## config.mk

```make
export PLATFORM = asap7
export DESIGN_NAME = pc_sequencer
export DESIGN_NICKNAME = d
export VERILOG_FILES = /design/src/rtl/pc_sequencer.sv
export SDC_FILE = /design/constraint.sdc
export NUM_CORES = 1
export LEC_CHECK = 0
export ABC_AREA = 0
export BUFFER_PORTS_ARGS = -buffer_cell BUFx2_ASAP7_75t_R
export CAP_MARGIN = 20
export CORE_ASPECT_RATIO = 1.4
export CORE_MARGIN = 2.5
export CORE_UTILIZATION = 30
export CORNER = TC
export DETAILED_ROUTE_END_ITERATION = 12
export GPL_TIMING_DRIVEN = 0
export PLACE_DENSITY = 0.52
export SLEW_MARGIN = 30
export SYNTH_ARGS = -nofsm -noshare
export SYNTH_HDL_FRONTEND = slang
export SYNTH_SLANG_ARGS = --single-unit
```

## constraint.sdc

```tcl
# times in ps, capacitances in fF
create_clock -name clk -period 510 [get_ports clk]
set_input_delay 25.5 -clock clk [delete_from_list [all_inputs] [get_ports clk]]
set_output_delay 25.5 -clock clk [all_outputs]
set_load 2 [all_outputs]
```

## src/rtl/pc_sequencer.sv

```systemverilog
// Program-counter sequencer: sequential fetch under an imem handshake, hazard
// stalls, taken-jump redirect with flush bubbles, and halt at the exit address.
module pc_sequencer #(
  parameter int              PC_W         = 8,
  parameter logic [PC_W-1:0] RESET_PC     = 8'h04,
  parameter int              PC_STEP      = 4,
  parameter int              FLUSH_CYCLES = 2,
  parameter logic [PC_W-1:0] HALT_PC      = 8'h80
) (
  input  logic            clk,
  input  logic            rst_n,
  input  logic            senable,
  input  logic [PC_W-1:0] etq,
  input  logic            stall,
  input  logic            imem_ready,
  output logic [PC_W-1:0] pc,
  output logic            fetch_req,
  output logic            flush,
  output logic            halted,
  output logic [7:0]      jump_count
);

  typedef enum logic [1:0] {
    FETCH = 2'd0,
    FLUSH = 2'd1,
    HALT  = 2'd2
  } state_t;

  state_t          state;
  logic [3:0]      flush_cnt;
  logic [PC_W-1:0] next_pc;

  assign next_pc = pc + PC_W'(PC_STEP);

  assign fetch_req = (state == FETCH) & ~stall & rst_n;
  assign flush     = (state == FLUSH);
  assign halted    = (state == HALT);

  // A jump outranks stall and the memory handshake; the fetch it displaces is dropped.
  always_ff @(posedge clk or negedge rst_n) begin
    if (!rst_n) begin
      state      <= FETCH;
      pc         <= RESET_PC;
      flush_cnt  <= 4'd0;
      jump_count <= 8'd0;
    end else begin
      case (state)
        FETCH: begin
          if (senable) begin
            pc        <= etq;
            flush_cnt <= 4'(FLUSH_CYCLES - 1);
            if (jump_count != 8'hFF)
              jump_count <= jump_count + 8'd1;
            state     <= FLUSH;
          end else if (!stall && imem_ready) begin
            pc <= next_pc;
            if (next_pc == HALT_PC)
              state <= HALT;
          end
        end
        FLUSH: begin
          if (flush_cnt == 4'd0)
            state <= (pc == HALT_PC) ? HALT : FETCH;
          else
            flush_cnt <= flush_cnt - 4'd1;
        end
        HALT: begin
          state <= HALT;
        end
        default: begin
          state <= FETCH;
        end
      endcase
    end
  end

endmodule

```

## asap7_excerpts/config.mk

```make
# From asap7/config.mk (excerpt)
# A value set with ?= is a default, which the design's own settings replace.
export DONT_USE_CELLS          = *x1p*_ASAP7* *xp*_ASAP7*
export DONT_USE_CELLS          += SDF* ICG*
export IO_PLACER_H             ?= M4
export IO_PLACER_V             ?= M5
export PLACE_DENSITY ?= 0.60
export MIN_ROUTING_LAYER       ?= M2
export MIN_CLK_ROUTING_LAYER   ?= M4
export MAX_ROUTING_LAYER       ?= M7
```

## asap7_excerpts/tech.lef

```lef
# From asap7/lef/asap7_tech_1x_201209.lef (excerpt)
LAYER M1
  TYPE ROUTING ;
  DIRECTION VERTICAL ;
  PITCH 0.036 ;
  WIDTH 0.018 ;
END M1
LAYER M2
  TYPE ROUTING ;
  DIRECTION HORIZONTAL ;
  WIDTH 0.018 ;
  PITCH 0.045 0.036 ;
END M2
LAYER M3
  TYPE ROUTING ;
  DIRECTION VERTICAL ;
  PITCH 0.036 ;
  WIDTH 0.018 ;
END M3
LAYER M4
  TYPE ROUTING ;
  DIRECTION HORIZONTAL ;
  PITCH 0.048 ;
  WIDTH 0.024 ;
END M4
LAYER M5
  TYPE ROUTING ;
  DIRECTION VERTICAL ;
  PITCH 0.048 ;
  WIDTH 0.024 ;
END M5
LAYER M6
  TYPE ROUTING ;
  DIRECTION HORIZONTAL ;
  PITCH 0.064 ;
  WIDTH 0.032 ;
END M6
LAYER M7
  TYPE ROUTING ;
  DIRECTION VERTICAL ;
  PITCH 0.064 ;
  WIDTH 0.032 ;
  TYPE ROUTING ;
  DIRECTION VERTICAL ;
END M7
# From asap7/lef/asap7sc7p5t_28_R_1x_220121a.lef (excerpt)
SITE asap7sc7p5t
  CLASS CORE ;
  SIZE 0.054 BY 0.270 ;
END asap7sc7p5t
```

## asap7_excerpts/setRC.tcl

```tcl
# From asap7/setRC.tcl (excerpt)
# Resistance in kohm and capacitance in fF, per um of wire. Final timing uses extracted values instead.
set_layer_rc -layer M2 -resistance 4.62311E-02 -capacitance 1.84542E-01
set_layer_rc -layer M3 -resistance 3.63251E-02 -capacitance 1.53955E-01
set_layer_rc -layer M4 -resistance 2.03083E-02 -capacitance 1.89434E-01
set_layer_rc -layer M5 -resistance 1.93005E-02 -capacitance 1.71593E-01
set_layer_rc -layer M6 -resistance 1.18619E-02 -capacitance 1.76146E-01
set_layer_rc -layer M7 -resistance 1.25311E-02 -capacitance 1.47030E-01
set_wire_rc -signal -resistance 3.23151E-02 -capacitance 1.73323E-01
set_wire_rc -clock -resistance 5.13971E-02 -capacitance 1.44549E-01
```

## asap7_excerpts/cells.lib

```liberty
/* An excerpt, not the whole library; the values are those that the flow read. It holds, for a
   selection of cell families, the type with the most instances after synthesis of the first run.
   Some cells of the worst setup path after synthesis of the first run are included. Some of that
   path's arcs have their delay table, in full. Of an arc's conditions, only those that set its
   delay on the path are kept. Units and nominal conditions, the same in each file, are given once.
   Everything else is left out. */
/* asap7/lib/NLDM/asap7sc7p5t_AO_RVT_TT_nldm_211120.lib.gz */
library (asap7sc7p5t_AO_RVT_TT_nldm_211120) {
  delay_model : table_lookup;
  capacitive_load_unit (1,ff);
  leakage_power_unit : "1pW";
  time_unit : "1ps";
  voltage_unit : "1V";
  nom_temperature : 25;
  nom_voltage : 0.7;
  operating_conditions (PVT_0P7V_25C) {
    process : 1;
    temperature : 25;
    voltage : 0.7;
  }
  lu_table_template (delay_template_7x7_x1) {
    variable_1 : input_net_transition;
    variable_2 : total_output_net_capacitance;
  }
  cell (AO21x1_ASAP7_75t_R) {
    area : 0.08748;
    leakage_power () {
      value : 121.333;
    }
    pin (Y) {
      direction : output;
      function : "(A1 * A2) + (B)";
    }
    pin (A1) {
      direction : input;
      capacitance : 0.556025;
    }
    pin (A2) {
      direction : input;
      capacitance : 0.57002;
    }
    pin (B) {
      direction : input;
      capacitance : 0.570737;
    }
  }
  cell (AO31x2_ASAP7_75t_R) {
    area : 0.23328;
    pin (Y) {
      direction : output;
      function : "(A1 * A2 * A3) + (B)";
      timing () {
        related_pin : "B";
        timing_sense : positive_unate;
        timing_type : combinational;
        when : "(A1 * A2 * !A3)";
        cell_rise (delay_template_7x7_x1) {
          index_1 ("5, 10, 20, 40, 80, 160, 320");
          index_2 ("1.44, 2.88, 5.76, 11.52, 23.04, 46.08, 92.16");
          values ( \
            "23.1034, 27.172, 33.856, 45.8553, 68.8557, 114.464, 205.637", \
            "24.6817, 28.6435, 35.279, 47.2633, 70.2593, 115.92, 207.099", \
            "27.9571, 31.9577, 38.6684, 50.6507, 73.6628, 119.332, 210.517", \
            "34.2765, 38.3376, 45.0851, 57.1325, 80.0991, 125.744, 216.96", \
            "43.6856, 48.0424, 55.0227, 67.2196, 90.31, 135.951, 227.187", \
            "57.2632, 62.0704, 69.4457, 81.9125, 105.101, 150.949, 242.083", \
            "76.7812, 82.2586, 90.3862, 103.38, 126.755, 172.509, 263.876" \
          );
        }
      }
    }
    pin (A1) {
      direction : input;
      capacitance : 1.10756;
    }
    pin (A2) {
      direction : input;
      capacitance : 1.03094;
    }
    pin (A3) {
      direction : input;
      capacitance : 1.02065;
    }
    pin (B) {
      direction : input;
      capacitance : 0.911775;
    }
  }
}
/* asap7/lib/NLDM/asap7sc7p5t_INVBUF_RVT_TT_nldm_220122.lib.gz */
library (asap7sc7p5t_INVBUF_RVT_TT_nldm_211120) {
  cell (INVx1_ASAP7_75t_R) {
    area : 0.04374;
    leakage_power () {
      value : 51.1588;
    }
    pin (Y) {
      direction : output;
      function : "!A";
    }
    pin (A) {
      direction : input;
      capacitance : 0.619928;
    }
  }
}
/* asap7/lib/NLDM/asap7sc7p5t_OA_RVT_TT_nldm_211120.lib.gz */
library (asap7sc7p5t_OA_RVT_TT_nldm_211120) {
  lu_table_template (delay_template_7x7_x1) {
    variable_1 : input_net_transition;
    variable_2 : total_output_net_capacitance;
  }
  cell (OA211x2_ASAP7_75t_R) {
    area : 0.11664;
    leakage_power () {
      value : 158.446;
    }
    pin (Y) {
      direction : output;
      function : "(A1 * B * C) + (A2 * B * C)";
    }
    pin (A1) {
      direction : input;
      capacitance : 0.488092;
    }
    pin (A2) {
      direction : input;
      capacitance : 0.516908;
    }
    pin (B) {
      direction : input;
      capacitance : 0.393812;
    }
    pin (C) {
      direction : input;
      capacitance : 0.404454;
    }
  }
  cell (OA21x2_ASAP7_75t_R) {
    area : 0.10206;
    pin (Y) {
      direction : output;
      function : "(A1 * B) + (A2 * B)";
      timing () {
        related_pin : "A2";
        timing_sense : positive_unate;
        timing_type : combinational;
        cell_rise (delay_template_7x7_x1) {
          index_1 ("5, 10, 20, 40, 80, 160, 320");
          index_2 ("1.44, 2.88, 5.76, 11.52, 23.04, 46.08, 92.16");
          values ( \
            "20.4887, 24.1613, 30.5242, 42.2934, 65.2524, 110.895, 202.052", \
            "21.9589, 25.6327, 31.9927, 43.7654, 66.7226, 112.372, 203.535", \
            "25.0815, 28.7889, 35.1427, 46.9353, 69.8954, 115.543, 206.698", \
            "30.4579, 34.2161, 40.6171, 52.3912, 75.3931, 120.895, 212.078", \
            "37.5219, 41.3087, 47.7612, 59.6693, 82.7728, 128.479, 219.645", \
            "46.9983, 50.9958, 57.5729, 69.4294, 92.5003, 138.457, 229.699", \
            "59.203, 63.6629, 70.8794, 82.654, 105.725, 151.373, 243.092" \
          );
        }
      }
    }
    pin (A1) {
      direction : input;
      capacitance : 0.554684;
    }
    pin (A2) {
      direction : input;
      capacitance : 0.584891;
    }
    pin (B) {
      direction : input;
      capacitance : 0.572654;
    }
  }
}
/* asap7/lib/NLDM/asap7sc7p5t_SEQ_RVT_TT_nldm_220123.lib */
library (asap7sc7p5t_SEQ_RVT_TT_nldm_220123) {
  cell (DFFASRHQNx1_ASAP7_75t_R) {
    area : 0.37908;
    leakage_power () {
      value : 288.555;
    }
    pin (QN) {
      direction : output;
      function : "IQN";
    }
    pin (CLK) {
      direction : input;
      capacitance : 0.462899;
    }
    pin (D) {
      direction : input;
      capacitance : 0.561679;
    }
    pin (RESETN) {
      direction : input;
      capacitance : 0.73979;
    }
    pin (SETN) {
      direction : input;
      capacitance : 1.07945;
    }
    ff (IQN,IQNN) {
      clear : "!SETN";
      clocked_on : "CLK";
      next_state : "!D";
      preset : "!RESETN";
    }
  }
}
/* asap7/lib/NLDM/asap7sc7p5t_SIMPLE_RVT_TT_nldm_211120.lib.gz */
library (asap7sc7p5t_SIMPLE_RVT_TT_nldm_211120) {
  lu_table_template (delay_template_7x7_x1) {
    variable_1 : input_net_transition;
    variable_2 : total_output_net_capacitance;
  }
  cell (AND3x1_ASAP7_75t_R) {
    area : 0.08748;
    pin (Y) {
      direction : output;
      function : "(A * B * C)";
      timing () {
        related_pin : "A";
        timing_sense : positive_unate;
        timing_type : combinational;
        cell_rise (delay_template_7x7_x1) {
          index_1 ("5, 10, 20, 40, 80, 160, 320");
          index_2 ("0.72, 1.44, 2.88, 5.76, 11.52, 23.04, 46.08");
          values ( \
            "21.9032, 25.6856, 32.1542, 43.9193, 66.7778, 112.209, 202.934", \
            "23.199, 27.0287, 33.423, 45.264, 68.1175, 113.545, 204.27", \
            "26.0651, 29.7847, 36.242, 48.0587, 70.9473, 116.391, 207.117", \
            "30.938, 34.7693, 41.3084, 53.1461, 75.9972, 121.454, 212.187", \
            "37.527, 41.366, 47.9587, 60.032, 83.1851, 128.678, 219.423", \
            "46.8281, 50.8046, 57.4809, 69.4922, 92.6312, 138.593, 229.408", \
            "59.5596, 63.9331, 70.9588, 83.0421, 106.127, 151.84, 243.007" \
          );
        }
      }
    }
    pin (A) {
      direction : input;
      capacitance : 0.589755;
    }
    pin (B) {
      direction : input;
      capacitance : 0.553015;
    }
    pin (C) {
      direction : input;
      capacitance : 0.55229;
    }
  }
  cell (OR4x1_ASAP7_75t_R) {
    area : 0.10206;
    leakage_power () {
      value : 88.8269;
    }
    pin (Y) {
      direction : output;
      function : "(A) + (B) + (C) + (D)";
    }
    pin (A) {
      direction : input;
      capacitance : 0.596175;
    }
    pin (B) {
      direction : input;
      capacitance : 0.551855;
    }
    pin (C) {
      direction : input;
      capacitance : 0.547777;
    }
    pin (D) {
      direction : input;
      capacitance : 0.567232;
    }
  }
}
```

---- Cells and area after synthesis of the first run, for the excerpt's cell types ----
cells by type
  cell type                      count  area of all instances (µm²)
  INVx1                          26     1.137
  DFFASRHQNx1                    22     8.340
  AO21x1                         9      0.787
  OA211x2                        6      0.700
  OA21x2                         6      0.612
  OR4x1                          6      0.612
  AND3x1                         5      0.437
  AO31x2                         1      0.233
  types not in the excerpt (22)  51     5.570
  total                          132    18.429

---- Worst setup path after synthesis of the first run, arc by arc ----
No wires, ideal clock.
start of the path
  kind .................................... reg2reg
  launch clock arrival .................... 0.0 ps
arc by arc
  cell type    pins       edges         slew at the input (ps)  load (fF)  cell delay (ps)  output arrival (ps)
  DFFASRHQNx1  CLK to QN  rise to rise  0.0                     5.91       78.0             78.0
  AND3x1       A to Y     rise to rise  64.4                    3.42       47.6             125.6
  AO31x2       B to Y     rise to rise  36.3                    6.67       45.8             171.4
  OA21x2       B to Y     rise to rise  35.3                    0.58       26.1             197.6
  OA21x2       A2 to Y    rise to rise  9.2                     0.56       19.5             217.1
end of the path
  arrival ................................. 217.1 ps
  required time ........................... 491.1 ps
  slack ................................... 274.0 ps

==> metrics, run 1 <==
vias in the first global route=1366; worst hold-check path type=primary input to flop; CP peak stage delay=93 ps; Routed M3 length=roughly 200 µm; largest fanout on the critical path=8; Mapped Cells=132; Yosys top cell area share=45.3%; Initial Utilization=about a third; largest net degree at the start of global routing=23; setup bufs post-CTS=0; total power=262 µW; Synth Register Bits=22; Worst Setup Path Type=flop to flop; Area after DPL=roughly 24 µm²; total CTS buffers=3; CP max-delay cell=DFFASRHQNx1; All-Layer GR Usage=3.15%; cts hold-fix bufs=4; First-pass DRT Iterations=2; CP required=544 ps; critical path's top delay family=compound AO/OA/AOI/OAI gates; Die Span X=approximately 12 µm; HPWL after detailed placement=344 µm; clock latency on the worst-skew pair=48 ps; Yosys top cell by area=DFFASRHQNx1; crit end category=flop; PortBufs=31; layout cell share with drive strength beyond 1=34.9%; YS warnings=1; Via density=~5.6; Clock Skews=between 4 and 5 ps; worst-case clock buffer depth=2; design area=24.2 µm²; Post-CTS Resized=0; critical path arrival=300 ps; Core Footprint=58.2 µm²; R2R depth=4; worst-margin pin slew=101 ps; final period utilization=52.1%; CTS tree=built; setup_tns=0 ps; I/O pins=32; CTS H-tree lvls=1; # DRC=0; WP depth=4; Layout Nets=206; Power Dens Cells=10800 nW/µm²; critical path cell sequence=AND3x1 -> AO31x2 -> OA21x2 -> OA21x2; setup ws final=about 240 ps; CTS sink count=22; die area=around 170 µm²; antenna viol nets, final=0; Avg Inst Size Synth=0.140 µm²; max_slew headroom=68.4%; crit start category=flop; # rows=33; Fmax=roughly 3.8 GHz; M2 WL=169 µm; wire per inst=1.69 µm; gp weighted congestion=0.498; status=finished, final reports clean; CP most frequent cell=OA21x2; initial drt markers=45; count of different cell masters after synthesis=30; Pins Over Slew Limit=0; top layer in use=M5; final core utilization=41.6%; synthesis-to-finish area growth=31.4%; Mapped Area=18.4 µm²; Pleak=15.1 nW; buffers and inverters on the worst path=0; commonest non-fill, non-tap cells in the layout=BUFx2, INVx1, DFFASRHQNx1, TIEHIx1, AO21x1; first-pass GRT wire length=684 µm; Reg clk slew, reported paths=about 38 ps; Hold Vio Cnt, Final=0; Max-Cap Viols=0; sequential area share after synthesis=45.3%; RSZ-0062 raised after global routing=false; dpl ws=roughly 250 ps; Hold Path Stages=4; WL final=435 µm; setup violators final=0; Via Count=around 1400; Worst VDD drop=1.71 mV; fin crit period=around 270 ps; die height=14.3 µm; WL M4=53 µm; antenna cells=0; most common cell after layout, fill and taps aside=BUFx2; Overflow after GRT=0; root buffer cell=BUFx2; Synth area leaders=DFFASRHQNx1, INVx1, AO21x1
## stage by stage
step | cells | hold WS, ps
floorplan | 153 | -1.17
global placement | 250 | 45.9
detailed placement | 250 | 45.9
CTS | 258 | 3.13
global route | 258 | 3.68
finish | 258 | 4.70
## tightest hold or removal path, stage by stage
cell	delay, ps
BUFx2	15
INVx1	6
AO21x1	19
AOI21x1	9
## per-layer routing
metal,global-route usage (%),up-vias
M3,5.71,70
M7,0,-
M2,6.59,801
M4,2.09,17
M5,1.12,0
M6,0,0
M1,-,554
## layout make-up
| cell class | instances | area (µm²) |
|---|---|---|
| plain buffers | 3 | 0.233 |
| clock buffers | 4 | 0.394 |
| fillers | 331 | 34.0 |
| inverters | 27 | 1.20 |
| multi-input cells | 79 | 8.62 |
| flip-flops and latches | 22 | 8.34 |
| well taps | 66 | 1.92 |
| tie cells | 22 | 0.962 |
| repair buffers | 35 | 2.55 |
## synthesized netlist by cell type (all sizes together)
cell / n
AOI21: 5
OR5: 1
AND5: 4
AO21: 9
OA211: 6
AOI22: 1
AO221: 1
AND2: 6
OA21: 6
INV: 27
OR2: 2
NAND3: 2
TIEHI: 1
OAI21: 3
OR4: 6
AO31: 1
NAND2: 3
OR3: 4
NOR2: 5
BUF: 3
AND3: 5
AO22: 3
DFFASRHQN: 22
AND4: 2
NOR3: 1
XNOR2: 2
OAI22: 1
## logic make-up (layout without fill, tap and decap cells)
kind of cell           after synthesis  in the layout  synth area share (%)
AND/OR/NAND/NOR                     41             41                  22.8
AO/OA/AOI/OAI                       36             36                  22.2
buffers and inverters               30             69                  7.75
flip-flops                          22             22                  45.3
XOR/XNOR                             2              2                  1.74
other                                1             22                 0.237
## state kept, by name, indices dropped and copies added (netlist names)
signal,flops
flush_cnt,4
state,2
pc,8
jump_count,8
## power breakdown
group | leakage, nW | switching (mW) | internal [mW]
Clock | 0.443 | 0.0156 | 0.0127
Sequential | 3.80 | 0.0285 | 0.0754
Combinational | 10.9 | 0.0677 | 0.0622
## path summary, 6_finish.rpt
| path | to | slack (ps) | from |
|---|---|---|---|
| setup / recovery | pc[2] | 244 | state[1] |
| hold / removal | pc[6] | 5 | etq[6] |
| setup reg to reg | pc[2] | 244 | state[1] |
| hold reg to reg | jump_count[7] | 57 | jump_count[7] |
| max in group asynchronous | jump_count[2] | 429 | rst_n |
| min in group asynchronous | jump_count[4] | 15 | rst_n |
No activity file was read; power rests on OpenSTA's default activity.
==> run 2, diff against run 1 <==
Settings changed: PLACE_DENSITY 0.52 to 0.54.
Clock period 510 ps to 240 ps, I/O delays scaled along.
==> metrics, run 2 (synthesis results as in run 1) <==
synthesis-to-finish area growth=38.1%; Hold Vio Cnt, Final=0; layout cell share with drive strength beyond 1=40.1%; gp weighted congestion=~0.50; WL final=452 µm; fin crit period=235 ps; final hold slack=5.83 ps; First-pass DRT Iterations=3; CTS tree=built; RSZ-0062 raised after global routing=true; I/O pins=32; register area=approximately 8.3 µm²; die area=166 µm²; worst hold-check path type=primary input to flop; antenna viol nets, final=0; biggest regs=jump_count x8, pc x8, flush_cnt x4; Layout Nets=between 200 and 250; Die Span X=11.6 µm; die height=14.3 µm; Worst Setup Path Type=flop to flop; Via density=5.42; Core Footprint=roughly 58 µm²; commonest non-fill, non-tap cells in the layout=BUFx2, INVx1, DFFASRHQNx1, TIEHIx1, AO21x1; CTS H-tree lvls=1; initial drt markers=between 40 and 50; most common cell after layout, fill and taps aside=BUFx2; Worst VDD drop=3.75 mV; Overflow after GRT=0; largest net degree at the start of global routing=22; final period utilization=97.8%; worst-case clock buffer depth=2; Clock Skews=about 5 ps; fillcell total=320; setup ws final=5.19 ps; vias in the first global route=1438; Power Dens Cells=approximately 23000 nW/µm²; total CTS buffers=3; setup violators final=0; crit end category=flop; # rows=33; Fmax=about 4.3 GHz; Multi-input gate area=8.63 µm²; Inst Count DP=250; wire per inst=1.66 µm; dpl ws=-16.4 ps; worst-margin pin slew=97.1 ps; CP required=277 ps; status=finished, final reports clean; HPWL after detailed placement=345 µm; # DRC=0; max_slew headroom=69.7%; Reg clk slew, reported paths=40 ps; Pleak=16.5 nW; PortBufs=31; Initial Utilization=31.7%; first-pass GRT wire length=719 µm; root buffer cell=BUFx2; All-Layer GR Usage=3.37%; non-filler cells, final=273; largest fanout on the critical path=5; crit start category=flop; antenna cells=0; Max-Cap Viols=0; critical path arrival=roughly 270 ps; Pins Over Slew Limit=0; total power=581 µW; clock latency on the worst-skew pair=49 ps; CTS sink count=22; Via Count=roughly 1500
-- run 2: through the flow --
stage               cell area [µm²]  util (%)  setup TNS (ps)
floorplan                      19.3         -               0
global route                   25.5      43.7           -1.50
finish                         25.5      43.7               0
detailed placement             23.5      40.4           -29.8
global placement               23.5      40.4           -32.9
CTS                            25.4      43.7               0
-- run 2: worst max-delay path: stages, from the launching register on --
cell and delay [ps]:
DFFASRHQNx1 74, BUFx6f 26, NAND3x2 13, OR5x1 44
OR3x1 36, XNOR2x2 31
-- run 2: worst paths after layout --
kind | start | endpoint | slack, ps | cells past startpoint
worst max-delay path | state[1] | jump_count[5] | 5 | 5
worst min-delay path | etq[6] | pc[6] | 6 | 5
worst max register to register | state[1] | jump_count[5] | 5 | 5
worst min register to register | jump_count[7] | jump_count[7] | 57 | 1
max in group asynchronous | rst_n | pc[0] | 173 | 5
min in group asynchronous | rst_n | pc[2] | 14 | 5
-- run 2: metal layers --
metal	up-vias	track usage [%]	routed length, µm
M4	18	2.04	47
M3	55	6.71	221
M5	0	1.17	17
M2	824	6.54	166
M7	-	0	0
M6	0	0	0
M1	584	-	-
-- run 2: timing repair --
action / 4_1_cts / 5_1_grt
endpoints found under the setup margin: 8 / 4
resized for setup: 0 / 1
hold buffers: 14 / 0
setup buffers: 5 / 0
endpoints found under the hold margin: 30 / 0
pin swaps: 1 / 0
-- run 2: layout make-up --
cell class                 instances  area share [%]
buffer                             3           0.916
clock buffer                       4            1.55
inverter                          27            4.70
multi-input combinational         79            33.9
sequential                        22            32.8
tap                               66            7.56
tie                               22            3.78
timing repair buffer              50            14.8
-- run 2: where the power goes --
group / switching, mW / internal [mW]
clock: 0.0344 / 0.0269
sequential: 0.0527 / 0.160
combinational: 0.156 / 0.150
total: 0.244 / 0.337
==> run 3, diff against run 2 <==
Settings changed: CELL_PAD_IN_SITES_DETAIL_PLACEMENT set to 1, CELL_PAD_IN_SITES_GLOBAL_PLACEMENT set to 2, CORE_UTILIZATION 30 to 32, CTS_CLUSTER_SIZE set to 25, PLACE_DENSITY 0.54 to 0.78.
==> metrics, run 3 (synthesis results as in run 1) <==
# rows=32; Max-Cap Viols=0; critical path's top delay family=simple AND/OR/NAND/NOR gates; total CTS buffers=3; Fmax=4.35 GHz; total power=584 µW; layout cell share with drive strength beyond 1=40.4%; RSZ-0062 raised after global routing=false; Reg clk slew, reported paths=40 ps; I/O pins=32; crit end category=flop; CP max-delay cell=DFFASRHQNx1; fin crit period=230 ps; commonest non-fill, non-tap cells in the layout=BUFx2, INVx1, DFFASRHQNx1, TIEHIx1, AO21x1; Power Dens Cells=22900 nW/µm²; final period utilization=95.9%; critical path cell sequence=BUFx6f -> NAND3x2 -> OR5x1 -> OR3x1 -> XNOR2x2; final core utilization=46.3%; All-Layer GR Usage=3.87%; Initial Utilization=33.5%; antenna cells=0; register area=approximately 8.3 µm²; gp weighted congestion=0.507; CP required=276 ps; first-pass GRT wire length=just over 800 µm; Clock Skews=between 4 and 5 ps; worst-margin pin slew=97.6 ps; CTS H-tree lvls=1; CP peak stage delay=66 ps; die height=14.0 µm; Multi-input gate area=8.63 µm²; fillcell total=403; critical path arrival=266 ps; PortBufs=31; largest fanout on the critical path=7; Worst VDD drop=3.08 mV; final hold slack=between 5 and 6 ps; First-pass DRT Iterations=4; die area=160 µm²; Pleak=~17 nW; Via Count=1521; setup violators final=0; status=finished, final reports clean; HPWL after detailed placement=391 µm; most common cell after layout, fill and taps aside=BUFx2; Hold Vio Cnt, Final=0; synthesis-to-finish area growth=38.4%; vias in the first global route=1563; buffers and inverters on the worst path=1; Worst Setup Path Type=flop to flop; Via density=5.59; Die Span X=11.4 µm; # DRC=0; CTS tree=built; Layout Nets=222; CTS sink count=22; max_slew headroom=69.5%; antenna viol nets, final=0; clock latency on the worst-skew pair=50 ps; worst-case clock buffer depth=2; Pins Over Slew Limit=0; root buffer cell=BUFx2; crit start category=flop; Core Footprint=55.1 µm²; worst hold-check path type=primary input to flop; wire per inst=~1.9 µm; largest net degree at the start of global routing=22; Overflow after GRT=0; biggest regs=jump_count x8, pc x8, flush_cnt x4; initial drt markers=41; WL final=between 500 and 600 µm
[run 3: cell types whose count changed in the layout (fill, tap and decap cells not counted)]
cell	before	now
BUFx8	1	0
INVx3	0	1
BUFx3	5	4
BUFx6f	1	3
[run 3: timing repair]
item                                    in CTS  in global routing
endpoints found under the setup margin       8                  5
hold buffers                                14                  0
endpoints found under the hold margin       30                  0
pin swaps                                    0                  1
setup buffers                                6                  0
resized for setup                            0                  1
[run 3: power by group]
part,switching [mW],internal (mW),total [mW]
sequential,0.0535,0.160,0.213
combinational,0.163,0.157,0.320
clock,0.0358,0.0148,0.0506
[run 3: area by class of cell]
class                      instances  share of cell area (%)
buffer                             3                   0.915
tap                               64                    7.32
multi-input combinational         79                    33.8
clock inverter                     1                   0.286
sequential                        22                    32.7
clock buffer                       3                   0.858
inverter                          27                    4.69
timing repair buffer              51                    15.6
tie                               22                    3.77
[run 3: path summary, 6_finish.rpt]
path                                from  cells past startpoint  slack, ps             to
max                             state[0]                      5         10  jump_count[5]
min                               etq[6]                      5          6          pc[6]
max reg2reg                     state[0]                      5         10  jump_count[5]
min reg2reg                jump_count[7]                      1         57  jump_count[7]
max in group asynchronous          rst_n                      5        171   flush_cnt[0]
min in group asynchronous          rst_n                      5         14          pc[2]
[run 3: metrics by stage]
| stage | TNS (ps) | setup WS [ps] | instances | cell area [µm²] |
|---|---|---|---|---|
| after global placement | -36.6 | -16.4 | 248 | 23.5 |
| after global routing | 0 | 1.23 | 272 | 25.5 |
| after CTS | 0 | 0.202 | 272 | 25.5 |
| after floorplan | 0 | 3.99 | 153 | 19.3 |
| final | 0 | 9.95 | 272 | 25.5 |
| after detailed placement | -59.8 | -19.1 | 248 | 23.5 |
[run 3: worst register-to-register path, stage delays in order, from the launching register on]
cell	delay, ps
DFFASRHQNx1	66
BUFx6f	24
NAND3x2	15
OR5x1	45
OR3x1	36
XNOR2x2	31
[run 3: routing by layer]
| layer | wire [µm] | global-route usage [%] | vias up |
|---|---|---|---|
| M1 | - | - | 586 |
| M2 | 196 | 7.57 | 858 |
| M3 | 251 | 8.08 | 64 |
| M4 | 50 | 2.11 | 13 |
| M5 | 12 | 0.936 | 0 |
| M6 | 0 | 0 | 0 |
| M7 | 0 | 0 | - |
